[config.mk]
export PLATFORM = ihp-sg13g2
export DESIGN_NAME = score_disp_ctrl
export DESIGN_NICKNAME = d
export VERILOG_FILES = /design/src/rtl/score_disp_ctrl_pkg.sv /design/src/rtl/score_disp_ctrl_digit.sv /design/src/rtl/score_disp_ctrl.sv
export SDC_FILE = /design/constraint.sdc
export NUM_CORES = 1
export LEC_CHECK = 0
export BUFFER_PORTS_ARGS = -buffer_cell sg13g2_buf_4
export CAP_MARGIN = 15
export CORE_UTILIZATION = 30
export DETAILED_ROUTE_END_ITERATION = 12
export GPL_TIMING_DRIVEN = 0
export PLACE_DENSITY = 0.59
export SETUP_SLACK_MARGIN = 0.02
export SKIP_CTS_REPAIR_TIMING = 1
export SLEW_MARGIN = 30
export SYNTH_ARGS = -nofsm -noshare
export SYNTH_HDL_FRONTEND = slang
export SYNTH_SLANG_ARGS = --single-unit
[constraint.sdc]
create_clock -name CLK -period 3.55 [get_ports CLK]
set_input_delay 0.5325 -clock CLK [delete_from_list [all_inputs] [get_ports CLK]]
set_output_delay 0.5325 -clock CLK [all_outputs]
set_load 0.02 [all_outputs]
[src/rtl/score_disp_ctrl_pkg.sv]
// Shared definitions for the score counter / multiplexed 7-segment display:
// segment encoding, blank code, parameter legal limits and BCD helpers.
package score_disp_ctrl_pkg;

    typedef logic [3:0] bcd_t;

    typedef enum logic {
        OVF_WRAP = 1'b0,
        OVF_SAT  = 1'b1
    } ovf_mode_e;

    // Parameter legal limits
    localparam int unsigned NUM_DIGITS_MIN = 1;
    localparam int unsigned NUM_DIGITS_MAX = 8;
    localparam int unsigned STROBE_DIV_MIN = 2;
    localparam int unsigned WIN_SCORE_MIN  = 1;

    // Active-low code that turns every segment and the dot off
    localparam logic [7:0] SEG_BLANK = 8'hFF;

    // Active-low segment table, bit 7 = dot (kept off), bits 6:0 = g..a
    function automatic logic [7:0] seg_encode(input bcd_t d);
        logic [7:0] seg;
        case (d)
            4'd0:    seg = 8'b1100_0000;
            4'd1:    seg = 8'b1111_1001;
            4'd2:    seg = 8'b1010_0100;
            4'd3:    seg = 8'b1011_0000;
            4'd4:    seg = 8'b1001_1001;
            4'd5:    seg = 8'b1001_0010;
            4'd6:    seg = 8'b1000_0010;
            4'd7:    seg = 8'b1111_1000;
            4'd8:    seg = 8'b1000_0000;
            4'd9:    seg = 8'b1001_0000;
            default: seg = SEG_BLANK;
        endcase
        return seg;
    endfunction

    // Largest score representable with nd BCD digits
    function automatic int unsigned win_score_max(input int unsigned nd);
        int unsigned m;
        m = 1;
        for (int unsigned i = 0; i < nd; i++) begin
            m = m * 10;
        end
        return m - 1;
    endfunction

    // Binary to packed BCD, up to NUM_DIGITS_MAX digits, units in [3:0]
    function automatic logic [31:0] to_bcd(input int unsigned value);
        logic [31:0] r;
        int unsigned v;
        r = '0;
        v = value;
        for (int unsigned i = 0; i < NUM_DIGITS_MAX; i++) begin
            r[4*i +: 4] = 4'(v % 10);
            v = v / 10;
        end
        return r;
    endfunction

endpackage

[src/rtl/score_disp_ctrl_digit.sv]
// Single decade (0..9) counter stage of the BCD score chain.
module bcd_digit_cnt
    import score_disp_ctrl_pkg::*;
(
    input  logic clk_i,
    input  logic rst_i,
    input  logic clear_i,
    input  logic carry_i,
    input  logic hold_i,
    output bcd_t digit_o,
    output logic carry_o
);

    bcd_t digit_q;
    bcd_t digit_d;

    // Next digit: advance on carry-in unless the whole score is saturated
    always_comb begin
        digit_d = digit_q;
        if (carry_i && !hold_i) begin
            digit_d = (digit_q == 4'd9) ? 4'd0 : digit_q + 4'd1;
        end
    end

    // Digit register; reset beats clear, clear beats counting
    always_ff @(posedge clk_i) begin
        if (rst_i) begin
            digit_q <= '0;
        end else if (clear_i) begin
            digit_q <= '0;
        end else begin
            digit_q <= digit_d;
        end
    end

    assign digit_o = digit_q;
    assign carry_o = carry_i && (digit_q == 4'd9);

endmodule

[src/rtl/score_disp_ctrl.sv]
// Snake score keeper: edge-detected BCD score counter with win/overflow
// flags, driving a time-multiplexed active-low 7-segment display.
module score_disp_ctrl
    import score_disp_ctrl_pkg::*;
#(
    parameter int unsigned NUM_DIGITS = 4,
    parameter int unsigned STROBE_DIV = 100000,
    parameter int unsigned WIN_SCORE  = 10,
    parameter int unsigned SAT_MODE   = 0,
    parameter int unsigned BLANK_LZ   = 1
) (
    input  logic                    CLK,
    input  logic                    RESET,
    input  logic                    TARGET_ATE,
    input  logic                    CLEAR,
    output logic [4*NUM_DIGITS-1:0] SCORE_BCD,
    output logic                    WIN,
    output logic                    OVF,
    output logic [NUM_DIGITS-1:0]   SEG_SELECT_OUT,
    output logic [7:0]              HEX_OUT
);

    localparam int unsigned CNT_W = (STROBE_DIV > 1) ? $clog2(STROBE_DIV) : 1;
    localparam int unsigned IDX_W = (NUM_DIGITS > 1) ? $clog2(NUM_DIGITS) : 1;
    localparam ovf_mode_e   MODE  = (SAT_MODE != 0) ? OVF_SAT : OVF_WRAP;
    // Score one below the win score: WIN rises as this value is incremented,
    // so it lands on the same edge as the score reaching WIN_SCORE.
    localparam logic [31:0] WIN_PREV_BCD = to_bcd(WIN_SCORE - 1);

    logic                    ate_q;
    logic                    inc;
    logic                    top_carry;
    logic                    sat_hold;
    logic [4*NUM_DIGITS-1:0] score;
    logic                    win_q;
    logic                    ovf_q;

    assign inc       = TARGET_ATE && !ate_q;
    assign top_carry = g_digit[NUM_DIGITS-1].cout;
    assign sat_hold  = (MODE == OVF_SAT) && top_carry;

    // Decade counter chain; carry ripples combinationally within one cycle
    for (genvar i = 0; i < NUM_DIGITS; i++) begin : g_digit
        logic cin;
        logic cout;
        bcd_t digit;

        if (i == 0) begin : g_first
            assign cin = inc;
        end else begin : g_next
            assign cin = g_digit[i-1].cout;
        end

        bcd_digit_cnt u_cnt (
            .clk_i   (CLK),
            .rst_i   (RESET),
            .clear_i (CLEAR),
            .carry_i (cin),
            .hold_i  (sat_hold),
            .digit_o (digit),
            .carry_o (cout)
        );

        assign score[4*i +: 4] = digit;
    end

    // Edge register and sticky win / one-cycle overflow flags
    always_ff @(posedge CLK) begin
        if (RESET) begin
            ate_q <= 1'b0;
            win_q <= 1'b0;
            ovf_q <= 1'b0;
        end else begin
            ate_q <= TARGET_ATE;
            if (CLEAR) begin
                win_q <= 1'b0;
                ovf_q <= 1'b0;
            end else begin
                win_q <= win_q || (inc && (score == WIN_PREV_BCD[4*NUM_DIGITS-1:0]));
                ovf_q <= top_carry && (MODE == OVF_WRAP);
            end
        end
    end

    logic [CNT_W-1:0]      cnt_q;
    logic [CNT_W-1:0]      cnt_d;
    logic [IDX_W-1:0]      idx_q;
    logic [IDX_W-1:0]      idx_d;
    logic [NUM_DIGITS-1:0] seg_q;
    logic [NUM_DIGITS-1:0] seg_d;
    logic [7:0]            hex_q;
    logic [7:0]            hex_d;
    logic [NUM_DIGITS-1:0] blank;
    logic                  zero_above;
    bcd_t                  sel_digit;
    logic                  sel_blank;

    // Strobe prescaler/index next state, leading-zero mask and digit mux
    always_comb begin
        cnt_d      = cnt_q + CNT_W'(1);
        idx_d      = idx_q;
        zero_above = 1'b1;
        blank      = '0;
        sel_digit  = '0;
        sel_blank  = 1'b0;
        if (cnt_q == CNT_W'(STROBE_DIV - 1)) begin
            cnt_d = '0;
            idx_d = (idx_q == IDX_W'(NUM_DIGITS - 1)) ? '0 : idx_q + IDX_W'(1);
        end
        // Walk from the most significant digit down; digit 0 is never blanked
        for (int unsigned k = 0; k < NUM_DIGITS; k++) begin
            zero_above = zero_above && (score[4*(NUM_DIGITS-1-k) +: 4] == 4'd0);
            blank[NUM_DIGITS-1-k] = (BLANK_LZ != 0) && (k != NUM_DIGITS - 1) && zero_above;
        end
        for (int unsigned j = 0; j < NUM_DIGITS; j++) begin
            if (idx_d == IDX_W'(j)) begin
                sel_digit = score[4*j +: 4];
                sel_blank = blank[j];
            end
        end
        seg_d = ~(NUM_DIGITS'(1) << idx_d);
        hex_d = sel_blank ? SEG_BLANK : seg_encode(sel_digit);
    end

    // Select and segment registers both follow the upcoming index value
    always_ff @(posedge CLK) begin
        if (RESET) begin
            cnt_q <= '0;
            idx_q <= '0;
            seg_q <= ~NUM_DIGITS'(1);
            hex_q <= seg_encode(4'd0);
        end else begin
            cnt_q <= cnt_d;
            idx_q <= idx_d;
            seg_q <= seg_d;
            hex_q <= hex_d;
        end
    end

    assign SCORE_BCD      = score;
    assign WIN            = win_q;
    assign OVF            = ovf_q;
    assign SEG_SELECT_OUT = seg_q;
    assign HEX_OUT        = hex_q;

endmodule

==> qor.yml, run 1 <==
timing:
  hold_viol_final: 0
  final.setup.tns_ns: 0
  fmax_mhz: 487
  slew_violations: 0
  worst_slew_pin_slew_ns: 0.331
  relSlewSlack_pct: 86.8
  period_minus_slack_ns: 2.05
  min_period_over_period_pct: 57.9
  drv_fanout: 0
  grt_setup_unrepaired: "false"
  finClkSkew_ns: 0.00696
  finalSetupViolations: 0
placement:
  dp_hpwl_um: 6450
  dpl.cell_count: 387
  gp_congestion: 0.472
  numPortBuffers: 32
synthesis:
  avgSynthCellArea_um2: 16.2
  synthCells: 295
  synth.cell_area_um2: 4780
  synth_seq_cells: 49
  synth_cell_type_count: 31
  synth_seq_area_share_pct: 50.2
  synth_ff_type: "dfrbpq_1"
  yosys_warnings: 1
global_route:
  grt_first_pass_wirelength_um: 13600
  antenna_found_initial: 0
  grt_max_degree: 9
  track_usage_pct: 4.59
  grt_pass1_vias: 2247
  grt_overflow: 0
detailed_routing:
  drt-total-wl_um: 8210
  wl_per_cell_um: 20.4
  drt_iter0_markers: 104
  via_count: 2145
  firstDrtPassIters: 4
  drcViolationCount: 0
  antenna_left: 0
  vias_per_cell: 5.32
floorplanning:
  rows: 33
  core_um2: 15700
  dieArea_um2: 26000
  die_h_um: 161
  taps: 0
  die_width_um: 161
  pin_count: 34
  start_util_pct: 30.5
clocking:
  cts_tree: "built"
  clk_path_buf_depth: 2
  root_buffer: "buf_4"
  cts_made_buffers: 9
  insertion_delay_ns: 0.24
  clock-sinks: 49
  htree_levels: 3
  clkTransAtPathRegs_ns: 0.05
setup_path:
  cp.buffers_inverters: 3
  crit_cells: 10
  r2r_start: "cnt_q[0]"
  cpPeakStageDelay_ns: 0.30
  crit_slowest_cell: "a221oi_1"
  cp_cell_sequence: "and4_1, and2_2, and3_1, buf_8, mux2_1, a221oi_1, buf_4, buf_1, a21oi_1, a221oi_1"
  r2r_cells: 10
  worst-path-max-fanout: 8
  critPathArrivalTime_ns: 2.15
  crit_required_ns: 3.64
  critical_path_class: "reg -> reg"
  startpoint: "cnt_q[0]"
  rrSetupSlack_ns: 1.50
  cp-end-kind: "flip-flop"
  cp-endpoint: "HEX_OUT[1]"
  critPathMostFrequentCell: "a221oi_1"
  r2r-end: "HEX_OUT[1]"
  cp_top_family: "compound AO/OA/AOI/OAI gates"
  startpoint_type: "flip-flop"
layout:
  synthToLayoutAreaGrowth_pct: 22.4
  layout_common_cells: "tiehi (50), dfrbpq_1 (49), nor2_1 (46), buf_4 (42), inv_1 (24)"
  layout.nets: 402
  layout_commonest_cell: "tiehi"
  antenna_cells: 0
  drive_gt1_share_pct: 12.7
  final_cells: 403
pwr:
  power_frac_seq_pct: 74.1
  combPwrFrac_pct: 2.9
  p_clk_share_pct: 23.0
  intPower_w: 0.000853
  leakage_nw: 636
  switching_share_pct: 15.2
  power.density_nw_per_um2: 172
  ir_drop_uv: 2730
  p_switching_w: 0.000153
worst_hold_path:
  hp-class: "reg -> reg"
  worstHoldStart: "WIN"
flow_run:
  max_cap_violations: 0
run_status:
  status: "finished clean"
[final cells by class]
type,count,area [µm²]
sequential,49,2400
buffer,16,147
clock buffer,9,131
multi-input combinational,212,2130
timing repair buffer,43,544
tie,50,363
fill,1016,9840
inverter,17,92.5
clock inverter,7,38.1
[cell families (layout without fill, tap and decap cells)]
logic type / after synthesis / count (layout) / share of synthesized area, %
muxes: 5 / 5 / 1.90
buffers and inverters: 33 / 92 / 5.01
and+or+nand+nor: 134 / 134 / 24.8
AOI/OAI and AO/OA: 47 / 47 / 10.0
other: 1 / 50 / 0.152
DFF: 49 / 49 / 50.2
xor gates and xnor gates: 26 / 26 / 7.90
[state kept, by name, indices dropped and copies added (netlist names)]
name and cells:
HEX_OUT 7, OVF 1, g_digit.u_cnt.digit_o 16, cnt_q 17, SEG_SELECT_OUT 4, ate_q 1
idx_q 2, WIN 1
[worst min-delay path by stage]
stage | to | cells past startpoint
4_1_cts | WIN | 2
3_3_place_gp | WIN | 2
6_report | WIN | 2
5_1_grt | WIN | 2
3_5_place_dp | WIN | 2
2_1_floorplan | cnt_q[0] | 1
[power groups by stage]
| stage | sequential (W) | combinational [W] | clock (W) |
|---|---|---|---|
| detailed placement | 0.000757 | 0.0000292 | 0 |
| CTS | 0.000746 | 0.0000293 | 0.000244 |
| finish | 0.000746 | 0.0000293 | 0.000232 |
| floorplan | 0.000758 | 0.0000177 | 0 |
| global route | 0.000745 | 0.0000338 | 0.000265 |
| global placement | 0.000757 | 0.0000273 | 0 |
[per-stage QoR]
stage | util, % | area (µm²) | hold WS, ns | total power [W] | worst slack (ns)
after CTS | 37.3 | 5850 | 0.313 | 0.00102 | 1.49
after global routing | 37.3 | 5850 | 0.324 | 0.00104 | 1.30
after floorplan | - | 5130 | 0.281 | 0.000775 | 1.70
after detailed placement | 36.2 | 5680 | 0.297 | 0.000786 | 1.41
final | 37.3 | 5850 | 0.307 | 0.00101 | 1.50
after global placement | 35.7 | 5600 | 0.292 | 0.000784 | 1.41
[cells in the mapped netlist, types with 3 or more instances]
master	n	share of area, %
a21o_1	3	0.80
a21oi_1	18	3.4
a221oi_1	7	2.1
and2_1	6	1.1
and4_1	4	1.2
buf_1	10	1.5
buf_2	4	0.76
dfrbpq_1	49	50
inv_1	17	1.9
mux2_1	5	1.9
nand2_1	19	2.9
nand2b_1	8	1.5
nand3_1	10	1.9
nand4_1	5	1.1
nor2_1	46	7.0
nor2b_1	6	1.1
nor3_1	11	2.1
nor4_1	4	0.91
o21ai_1	17	3.2
or2_1	7	1.3
xnor2_1	16	4.9
xor2_1	10	3.0
[tightest hold or removal path: stages, from the launching register on]
cell      delay [ns]
dfrbpq_1        0.19
inv_1           0.03
a21oi_1         0.05
[routing by layer]
layer | vias to the layer above | wire length, µm | track usage [%] | share of wire [%]
Metal4 | 0 | 99 | 0 | 1.2
Metal5 | - | 0 | 0 | 0
Metal3 | 26 | 3600 | 7.15 | 44
Metal1 | 1193 | - | - | -
Metal2 | 926 | 4500 | 11.7 | 55
Note: power is estimated with default switching activity, not from simulation.
==> inputs of run 2 (changes only) <==
--- a/config.mk
+++ b/config.mk
@@ -10,7 +10,7 @@
 export CORE_UTILIZATION = 30
 export DETAILED_ROUTE_END_ITERATION = 12
 export GPL_TIMING_DRIVEN = 0
-export PLACE_DENSITY = 0.59
+export PLACE_DENSITY = 0.61
 export SETUP_SLACK_MARGIN = 0.02
 export SKIP_CTS_REPAIR_TIMING = 1
 export SLEW_MARGIN = 30
==> constraint.sdc (replaced) <==
create_clock -name CLK -period 1.86 [get_ports CLK]
set_input_delay 0.279 -clock CLK [delete_from_list [all_inputs] [get_ports CLK]]
set_output_delay 0.279 -clock CLK [all_outputs]
set_load 0.02 [all_outputs]
==> qor.yml, run 2 (synthesis gave the netlist of run 1 again) <==
run_status:
  status: "finished clean"
timing:
  grt_setup_unrepaired: "true"
  fmax_mhz: 559  # +15%
  period_minus_slack_ns: 1.79  # -0.264 ns
  hold_viol_final: 0  # unchanged
  final.setup.tns_ns: 0  # unchanged
  finalSetupViolations: 0  # unchanged
  drv_fanout: 0  # unchanged
  min_period_over_period_pct: 96.2  # +38 points
  finClkSkew_ns: 0.00420  # -0.00276 ns
  whs_ns: 0.203  # -0.104 ns
  relSlewSlack_pct: 86.9  # +0.12 points
  slew_violations: 0  # unchanged
  worst_slew_pin_slew_ns: 0.328  # -0.00301 ns
global_route:
  grt_first_pass_wirelength_um: 13800  # +1.5%
  gr-usage-metal4_pct: 0  # unchanged
  track_usage_pct: 4.62  # +0.030 points
  grt_pass1_vias: 2290  # +1.9%
  grt_busiest_layer: "Metal2"
  metal3_usage_pct: 7.17  # +0.027 points
  grt_max_degree: 9  # unchanged
  antenna_found_initial: 0  # unchanged
  grt_use_metal2_pct: 11.8  # +0.10 points
  grt_overflow: 0  # unchanged
layout:
  layout_common_cells: "tiehi (50), nor2_1 (45), dfrbpq_1 (44), buf_4 (41), buf_1 (38)"
  regArea_um2: 2410  # +0.38%
  finish.instance_area_um2: 6170  # +5.5%
  drive_gt1_share_pct: 16.4  # +3.7 points
  layout.nets: 426  # +6.0%
  fill_cells: 1019  # +0.30%
  layout_commonest_cell: "tiehi"
  multi_input_area_um2: 2170  # +1.7%
  largest_register: "cnt_q"
  largest_reg_flops: 17  # unchanged
  antenna_cells: 0  # unchanged
  synthToLayoutAreaGrowth_pct: 29.1
  final_cells: 427  # +6.0%
setup_path:
  cp.buffers_inverters: 3  # unchanged
  r2r_cells: 11  # +1
  crit_required_ns: 1.97  # -1.67 ns
  startpoint_type: "flip-flop"
  critPathArrivalTime_ns: 1.90  # -0.25 ns
  critical_path_class: "reg -> reg"
  cpPeakStageDelay_ns: 0.21  # -0.09 ns
  cp_cell_sequence: "and4_1, and2_2, and3_1, buf_8, mux2_2, a221oi_1, buf_2, buf_8, and4_1, a221oi_1, o21ai_1"
  crit_slowest_cell: "dfrbpq_2"
  worst-path-max-fanout: 8  # unchanged
  cp_top_family: "simple AND/OR/NAND/NOR gates"
  cp-end-kind: "flip-flop"
  crit_cells: 11  # +1
clocking:
  root_buffer: "buf_4"
  clock-sinks: 49  # unchanged
  htree_levels: 3  # unchanged
  clk_path_buf_depth: 2  # unchanged
  clkTransAtPathRegs_ns: 0.05  # about the same
  cts_made_buffers: 9  # unchanged
  insertion_delay_ns: 0.23  # about the same
  cts_tree: "built"
detailed_routing:
  vias_per_cell: 5.33  # +0.23%
  firstDrtPassIters: 4  # unchanged
  drcViolationCount: 0  # unchanged
  via_count: 2278  # +6.2%
  antenna_left: 0  # unchanged
  drt_iter0_markers: 145  # +39%
  drt-total-wl_um: 8710  # +6.1%
  wl_per_cell_um: 20.4  # +0.16%
placement:
  dpl.cell_count: 387  # unchanged
  gp_congestion: 0.471  # -0.13%
  postPlaceCellArea_um2: 5680  # unchanged
  dp_hpwl_um: 6460  # about the same
  numPortBuffers: 32  # unchanged
floorplanning:
  die_h_um: 161  # unchanged
  core_um2: 15700  # unchanged
  dieArea_um2: 26000  # unchanged
  taps: 0  # unchanged
  start_util_pct: 30.5  # unchanged
  die_width_um: 161  # unchanged
  rows: 33  # unchanged
  pin_count: 34  # unchanged
worst_hold_path:
  hp-class: "in -> reg"
  holdPathStages: 2  # unchanged
pwr:
  ir_drop_uv: 5290  # +94%
  leakage_nw: 618  # -2.9%
  power.density_nw_per_um2: 311  # +81%
  power_w: 0.00192  # +91%
flow_run:
  max_cap_violations: 0  # unchanged
-- run 2: final timing paths --
path	from	to	slack (ns)
worst max register to register	cnt_q[0]	HEX_OUT[3]	0.07
worst max-delay path	cnt_q[0]	HEX_OUT[3]	0.07
worst min-delay path	TARGET_ATE	ate_q	0.20
worst min register to register	cnt_q[0]	cnt_q[0]	0.29
-- run 2: layout make-up --
class / count / share of cell area, %
Clock inverter: 7 / 0.618
Sequential cell: 49 / 39.1
Timing Repair Buffer: 67 / 13.1
Buffer: 16 / 2.53
Clock buffer: 9 / 2.12
Tie cell: 50 / 5.88
Multi-Input combinational cell: 212 / 35.1
Inverter: 17 / 1.50
-- run 2: where the power goes --
part | internal, W | switching (W)
Combinational | 0.0000248 | 0.0000381
Clock | 0.000190 | 0.000241
Sequential | 0.00142 | 0.00000583
Total | 0.00163 | 0.000285
-- run 2: per-stage QoR --
step	setup WS, ns	util (%)
floorplan	0.204	-
global placement	-0.0133	35.7
detailed placement	-0.173	36.2
CTS	-0.189	37.3
global route	-0.0639	39.3
finish	0.0704	39.3
-- run 2: per-layer routing --
layer | wire length, µm | vias to the layer above | part of all wire, %
Metal1 | - | 1246 | -
Metal2 | 4710 | 987 | 54
Metal3 | 3730 | 43 | 43
Metal4 | 241 | 2 | 2.8
Metal5 | 25 | - | 0.29
==> inputs of run 3 (changes only) <==
--- a/config.mk
+++ b/config.mk
@@ -8,9 +8,9 @@
 export BUFFER_PORTS_ARGS = -buffer_cell sg13g2_buf_4
 export CAP_MARGIN = 15
 export CORE_UTILIZATION = 30
+export CTS_BUF_LIST = sg13g2_buf_2 sg13g2_buf_4 sg13g2_buf_8
 export DETAILED_ROUTE_END_ITERATION = 12
 export GPL_TIMING_DRIVEN = 0
-export PLACE_DENSITY = 0.61
 export SETUP_SLACK_MARGIN = 0.02
 export SKIP_CTS_REPAIR_TIMING = 1
 export SLEW_MARGIN = 30
==> qor.yml, run 3 (synthesis gave the netlist of run 1 again) <==
worst_hold_path:
  hold_end: "ate_q"
  holdPathStages: 2  # unchanged
  worstHoldStart: "TARGET_ATE"
  hp-class: "in -> reg"
detailed_routing:
  top_layer: "Metal5"
  drt-total-wl_um: 8240  # -5.4%
  firstDrtPassIters: 4  # unchanged
  wl_metal4_um: 249  # +3.3%
  dr_wl_metal3_um: 3530  # -5.3%
  wl_per_cell_um: 19.5  # -4.5%
  vias_per_cell: 5.22  # -2.2%
  antenna_left: 0  # unchanged
  metal2Wirelength_um: 4420  # -6.2%
  drcViolationCount: 0  # unchanged
  via_count: 2208  # -3.1%
  drt_iter0_markers: 119  # -18%
floorplanning:
  die_width_um: 161  # unchanged
  start_util_pct: 30.5  # unchanged
  core_um2: 15700  # unchanged
  taps: 0  # unchanged
  rows: 33  # unchanged
  pin_count: 34  # unchanged
  dieArea_um2: 26000  # unchanged
  die_h_um: 161  # unchanged
setup_path:
  startpoint_type: "flip-flop"
  critical_path_class: "reg -> reg"
  crit_required_ns: 1.97  # about the same
  critPathArrivalTime_ns: 1.86  # -0.04 ns
  rrSetupSlack_ns: 0.10  # +0.03 ns
  cp-end-kind: "flip-flop"
  r2r-end: "HEX_OUT[5]"
  r2r_cells: 12  # +1
  r2r_start: "cnt_q[12]"
  worst-path-max-fanout: 8  # unchanged
layout:
  fill_cells: 1014  # -0.49%
  layout_common_cells: "tiehi (50), nor2_1 (46), buf_4 (44), dfrbpq_1 (42), buf_1 (33)"
  antenna_cells: 0  # unchanged
  largest_register: "cnt_q"
  final_cells: 423  # -0.94%
  synthToLayoutAreaGrowth_pct: 27.6
  layout_commonest_cell: "tiehi"
  drive_gt1_share_pct: 17.3  # +0.86 points
  largest_reg_flops: 17  # unchanged
  layout.nets: 422  # -0.94%
pwr:
  power.density_nw_per_um2: 313  # +0.55%
  ir_drop_uv: 5530  # +4.5%
  leakage_nw: 621  # +0.48%
placement:
  dp_hpwl_um: 6190  # -4.1%
  numPortBuffers: 32  # unchanged
  gp_congestion: 0.459  # -2.7%
  pre_cts_slack_ns: -0.163  # +0.0107 ns
  dpl.cell_count: 387  # unchanged
clocking:
  cts_made_buffers: 9  # unchanged
  cts_tree: "built"
  clk_path_buf_depth: 2  # unchanged
  root_buffer: "buf_4"
  clock-sinks: 49  # unchanged
  insertion_delay_ns: 0.23  # about the same
  clkTransAtPathRegs_ns: 0.05  # about the same
  htree_levels: 3  # unchanged
timing:
  worst_slew_pin_slew_ns: 0.276  # -0.0513 ns
  slew_violations: 0  # unchanged
  finalSetupViolations: 0  # unchanged
  hold_viol_final: 0  # unchanged
  final.setup.worst_slack_ns: 0.103  # +0.0321 ns
  fmax_mhz: 569  # +1.8%
  drv_fanout: 0  # unchanged
  relSlewSlack_pct: 89.0  # +2.0 points
  finClkSkew_ns: 0.00485  # +0.000649 ns
  min_period_over_period_pct: 94.5  # -1.7 points
  period_minus_slack_ns: 1.76  # -0.0321 ns
  whs_ns: 0.198  # -0.00486 ns
global_route:
  grt_overflow: 0  # unchanged
  track_usage_pct: 4.42  # -0.20 points
  grt_first_pass_wirelength_um: 13000  # -5.4%
  antenna_found_initial: 0  # unchanged
  grt_max_degree: 9  # unchanged
  grt_pass1_vias: 2168  # -5.3%
run_status:
  status: "finished clean"
flow_run:
  max_cap_violations: 0  # unchanged
==> run 3: changes by cell type in the layout (fill, tap and decap cells not counted), moves of 2 or more <==
cell      delta
buf_1        -5
dfrbpq_1     -2
nand2_1      +2
buf_4        +3
buf_8        -2
nand2_2      -2
dfrbpq_2     +2
==> run 3: cell type report <==
type	count	area, µm²	share of cell area (%)
inverters	17	92.5	1.52
clock buffers	9	131	2.14
plain buffers	16	158	2.59
clock inverters	7	38.1	0.625
tie cells	50	363	5.95
repair buffers	63	733	12.0
flip-flops and latches	49	2410	39.6
multi-input cells	212	2170	35.6
==> run 3: metrics by stage <==
| stage | util [%] | setup TNS [ns] | power, W | cell area [µm²] |
|---|---|---|---|---|
| floorplan | - | 0 | 0.00148 | 5130 |
| global placement | 35.7 | -0.00288 | 0.00150 | 5600 |
| detailed placement | 36.2 | -0.652 | 0.00150 | 5680 |
| CTS | 37.3 | -0.751 | 0.00193 | 5850 |
| global route | 38.9 | -0.0238 | 0.00198 | 6100 |
| finish | 38.9 | 0 | 0.00191 | 6100 |
==> run 3: critical path, cell delays in order, from the launching register on <==
cell and delay (ns):
dfrbpq_2 0.20, nand2b_1 0.10, nor4_2 0.18, and3_1 0.17
buf_8 0.08, mux2_2 0.19, a221oi_1 0.16, buf_2 0.13
buf_8 0.08, buf_8 0.07, and3_1 0.12, nor3_1 0.05
a21oi_2 0.08
==> run 3: worst max-delay path by stage <==
stage	startpoint	slack (ns)	endpoint	cells after the start
2_1_floorplan	cnt_q[1]	0.20	HEX_OUT[5]	10
3_3_place_gp	cnt_q[0]	-0.003	HEX_OUT[5]	10
3_5_place_dp	cnt_q[13]	-0.16	HEX_OUT[5]	11
4_1_cts	cnt_q[13]	-0.19	HEX_OUT[5]	11
5_1_grt	cnt_q[12]	-0.01	HEX_OUT[5]	11
6_report	cnt_q[12]	0.10	HEX_OUT[5]	12
==> run 3: power breakdown <==
| group | internal (W) | total [W] | switching [W] |
|---|---|---|---|
| Clock | 0.000190 | 0.000422 | 0.000232 |
| Sequential | 0.00142 | 0.00143 | 0.00000583 |
| Combinational | 0.0000217 | 0.0000590 | 0.0000372 |
| Total | 0.00163 | 0.00191 | 0.000275 |
==> run 3: layer usage <==
| layer | vias up | global-route usage, % |
|---|---|---|
| Metal3 | 43 | 6.91 |
| Metal4 | 2 | 0 |
| Metal1 | 1226 | - |
| Metal5 | - | 0 |
| Metal2 | 937 | 11.3 |
